File: src/rtl/regfile.sv
// regfile: 32 x 32-bit general-purpose register file for the datapath.
// One synchronous write port, two independent combinational read ports.
// Every entry, including entry 0, is ordinary writable storage.
// Reads have no write-to-read bypass: a read of the write target shows
// the old value until the write edge, then the new value combinationally.
module regfile (
    input  logic        clock,
    input  logic        ctrl_reset,
    input  logic        ctrl_writeEn,
    input  logic [4:0]  ctrl_writeReg,
    input  logic [4:0]  ctrl_readRegA,
    input  logic [4:0]  ctrl_readRegB,
    input  logic [31:0] data_writeReg,
    output logic [31:0] data_readRegA,
    output logic [31:0] data_readRegB
);

    localparam int NUM_REGS = 32;

    logic [31:0] regs_q [NUM_REGS];
    logic [31:0] regs_d [NUM_REGS];
    logic [NUM_REGS-1:0] write_sel;

    // Decode the write address into a one-hot strobe, gated by the enable.
    always_comb begin
        write_sel = '0;
        if (ctrl_writeEn) begin
            write_sel[ctrl_writeReg] = 1'b1;
        end
    end

    // Next-state for each entry: only the selected entry takes new data.
    always_comb begin
        for (int i = 0; i < NUM_REGS; i++) begin
            regs_d[i] = regs_q[i];
            if (write_sel[i]) begin
                regs_d[i] = data_writeReg;
            end
        end
    end

    // Storage update; reset wins over a write on the same edge.
    always_ff @(posedge clock) begin
        for (int i = 0; i < NUM_REGS; i++) begin
            if (ctrl_reset) begin
                regs_q[i] <= '0;
            end else begin
                regs_q[i] <= regs_d[i];
            end
        end
    end

    // Combinational read ports, fully independent of each other.
    always_comb begin
        data_readRegA = regs_q[ctrl_readRegA];
        data_readRegB = regs_q[ctrl_readRegB];
    end

endmodule

File: config.mk
export PLATFORM = asap7
export DESIGN_NAME = regfile
export DESIGN_NICKNAME = d
export VERILOG_FILES = /design/src/rtl/regfile.sv
export SDC_FILE = /design/constraint.sdc
export NUM_CORES = 2
export LEC_CHECK = 0
export BUFFER_PORTS_ARGS = -buffer_cell BUFx4_ASAP7_75t_R
export CAP_MARGIN = 25
export CORE_MARGIN = 1.5
export CORE_UTILIZATION = 40
export CORNER = TC
export CTS_CLUSTER_DIAMETER = 25
export DETAILED_ROUTE_END_ITERATION = 16
export PLACE_DENSITY = 0.63
export SETUP_SLACK_MARGIN = 40.0
export SLEW_MARGIN = 20
export SYNTH_ARGS = -nofsm -noshare
export SYNTH_HDL_FRONTEND = slang
export SYNTH_SLANG_ARGS = --single-unit
File: constraint.sdc
# times in ps, capacitances in fF
create_clock -name clock -period 320 [get_ports clock]
set_clock_uncertainty 5 [all_clocks]
set_input_delay 0 -clock clock [delete_from_list [all_inputs] [get_ports clock]]
set_output_delay 0 -clock clock [all_outputs]
set_load 2 [all_outputs]
==> qor.txt <==
clock latency on the worst-skew pair -> 97 ps
count of placed standard cells in the final layout, fillers left out -> 7621
synth unique cells -> 23
net count after synthesis -> 7183
power density of the placed cells -> 9330 nW/um^2
Worst Setup SP -> regs_q[18][13]
flop2flop setup slack -> 157 ps
biggest regs -> regs_q: 1024 flops
leakage power summed over all cells -> 1010 nW
largest fanout of any net on the critical path -> 3
Total Die Area -> 2500 um^2
floorplan die width -> 50.0 um
total number of placement rows -> 173
count of input and output buffers -> 113
portion of the clock cycle consumed by the worst path in the final layout -> 116%
TritonCTS clock tree -> built
Layout Nets -> 7191
Required @ worst endpoint -> 315 ps
number of clock sinks -> 1024
final number of hold-violating endpoints -> 0
Warnings, synthesis -> 1
H-tree depth -> 2
HPWL reported at the end of detailed placement -> 16300 um
count of filler cells inserted in the layout -> 10400
pin count of the biggest net entering global routing -> 110
placed instance count -> 7207
I/O pin count -> 114
time the final worst path needs with I/O delays and setup -> 370 ps
total length of routed wires -> 25800 um
Synth Cell Area -> 884 um^2
launch instance of the worst register-to-register path -> regs_q[19][30]
drt initial violations -> 1794
fin. max-slew vios -> 0
Hold Worst Slack -> 9.43 ps
per-cell via count in the routed design -> 9.25
Critical Path Slowest Stage Cell -> DFFHQNx1
cells on worst reg2reg path -> 4
count leader, synth -> OA211x2
CTS Buf Count -> 57
worst slew pin tran -> 252 ps
max-cap violations -> 0
final routed wire length divided by cell count -> 3.39 um
number of synthesized register bits -> 1024
vertical die dimension -> 50.0 um
global router's overall resource usage -> 11.8%
flip-flop count of the largest register after layout -> 1024
final RePlAce weighted congestion -> 0.581
cells along the critical path -> NAND2x1 -> OA211x2 -> OR3x1 -> AO33x2 -> AO221x2 -> BUFx6f
core box area -> 2190 um^2
via count -> 70500
arrival time of the worst setup path -> 365 ps
via count of the first global-routing pass -> 58800
cell type with the highest aggregate area in the netlist -> DFFHQNx1
register name with the most flops -> regs_q
fraction of registers with async set or reset after synthesis -> 0%
RSZ-0062 raised after global routing -> yes
RR Endpoint -> regs_q[19][30]
Clock Pin Slew Worst Setup and Hold Paths -> 18 ps
Post-synth top cells -> OA211x2 (1088), DFFHQNx1 (1024), NAND2x1 (1024)
capturing element type of the critical path -> output port
syn_area_per_cell -> 0.124 um^2
kind of critical path -> register to output port
Initial Util -> 40.3%
delay of the slowest cell on the worst path -> 63 ps
DRC Markers -> 0
global-route wire length before repair -> 36700 um
number of iterations in the first detailed-routing pass -> 5
Hold Path Class -> input pin to register
Area Growth Syn to Fin -> 6.97%
synth top area cells -> DFFHQNx1 (34%), OA211x2 (14%), OAI21x1 (12%), OA21x2 (11%), NAND2x1 (10%)
Max Clk Rate -> 2.70 GHz
DRT antenna net count -> 0
Max clock buf depth -> 3
Mapped Cells -> 7133
antenna diode instance count -> 0
most instantiated flip-flop cell in the synthesis netlist -> DFFHQNx1
outcome -> complete, but fails checks
failing checks -> negative setup slack
remaining max-slew budget at the tightest pin -> 21.2%
setup violation total in the final timing report -> 64
sequential area share after synthesis -> 33.8%
Yosys top cell area share -> 33.8%
final core occ -> 43.1%
Overflow after GRT -> 0
root cell of the clock tree -> BUFx16f
worst path setup slack after routing -> -49.8 ps
worst voltage drop across the vdd grid -> 8.11 mV
kind of start point of the critical path -> register
Setup crit end -> data_readRegB[13]
share of cells above drive strength 1 -> 41.8%
[layer usage]
layer,global-route usage (%),wire (um),vias up
M7,0,7,-
M6,0,8,6
M5,1.40,476,20
M4,3.24,3560,377
M3,24.6,12600,5324
M2,28.0,9180,39600
M1,-,-,25200
[placed cells by master, fill, tap and decap left out, drive strengths merged]
master  synthesis  final
AO21           96     96
OA21          928    928
INV           621    637
DFFHQN       1024   1024
OA211        1088   1088
NOR2            8      8
OR2             6      6
AO221          64     64
OAI21         928    928
AND5            1      1
OR4           136    136
AO33           64     64
AND3            5      5
BUF           817    856
OR3           290    290
AND2           10     10
AND4            4      4
NAND2        1043   1043
[critical path, delay by kind of cell, from the launching register on]
family	cells	cell delay (ps)
AOI/OAI and AO/OA	3	132
buffers and inverters	1	24
DFF	1	63
and+or+nand+nor	2	43
[metrics by stage]
| step | total power (W) | area, um^2 | setup TNS [ps] | setup slack (ps) |
|---|---|---|---|---|
| floorplan | 0.00502 | 884 | 0 | 79.9 |
| CTS | 0.00881 | 941 | -3186 | -62.7 |
| detailed placement | 0.00527 | 885 | 0 | 7.11 |
| finish | 0.00883 | 945 | -2443 | -49.8 |
| global route | 0.00898 | 945 | -3189 | -61.4 |
| global placement | 0.00527 | 885 | 0 | 4.08 |
[cell type report]
type | instances | area (um^2) | share of cell area, %
Clock buffer | 90 | 31.1 | 3.29
Inverter | 621 | 27.3 | 2.88
Clock inverter | 16 | 1.33 | 0.140
Timing Repair Buffer | 766 | 82.6 | 8.74
Tap cell | 433 | 12.6 | 1.34
Sequential cell | 1024 | 299 | 31.6
Multi-Input combinational cell | 4671 | 492 | 52.0
[cells by family after synthesis]
kind of cell	Yosys count	synth area share [%]
buffers and inverters	1438	10.6
AOI/OAI and AO/OA	3168	40.4
and+or+nand+nor	1503	15.3
DFF	1024	33.8
[repair_timing]
action | 4_1_cts | 5_1_grt
pin swaps | 462 | 167
hold buffers | 120 | 0
endpoints found under the hold margin | 1024 | 0
resized for setup | 96 | 2
setup endpoints to repair | 64 | 65
setup buffers | 143 | 43
[power breakdown]
part | leakage, nW | internal (W) | switching [W]
combinational | 738 | 0.000568 | 0.000734
sequential | 225 | 0.00387 | 0.0000481
clock | 51.3 | 0.00218 | 0.00143
[worst min-delay path by stage]
stage,from,to,slack [ps],depth (start not counted)
2_1_floorplan,data_writeReg[0],regs_q[31][0],3,1
3_3_place_gp,ctrl_reset,regs_q[15][16],50,3
3_5_place_dp,ctrl_reset,regs_q[15][16],51,3
4_1_cts,data_writeReg[13],regs_q[30][13],0.9,4
5_1_grt,data_writeReg[8],regs_q[6][8],6,4
6_report,data_writeReg[8],regs_q[6][8],9,4
Power figures use the tool's default switching activity.
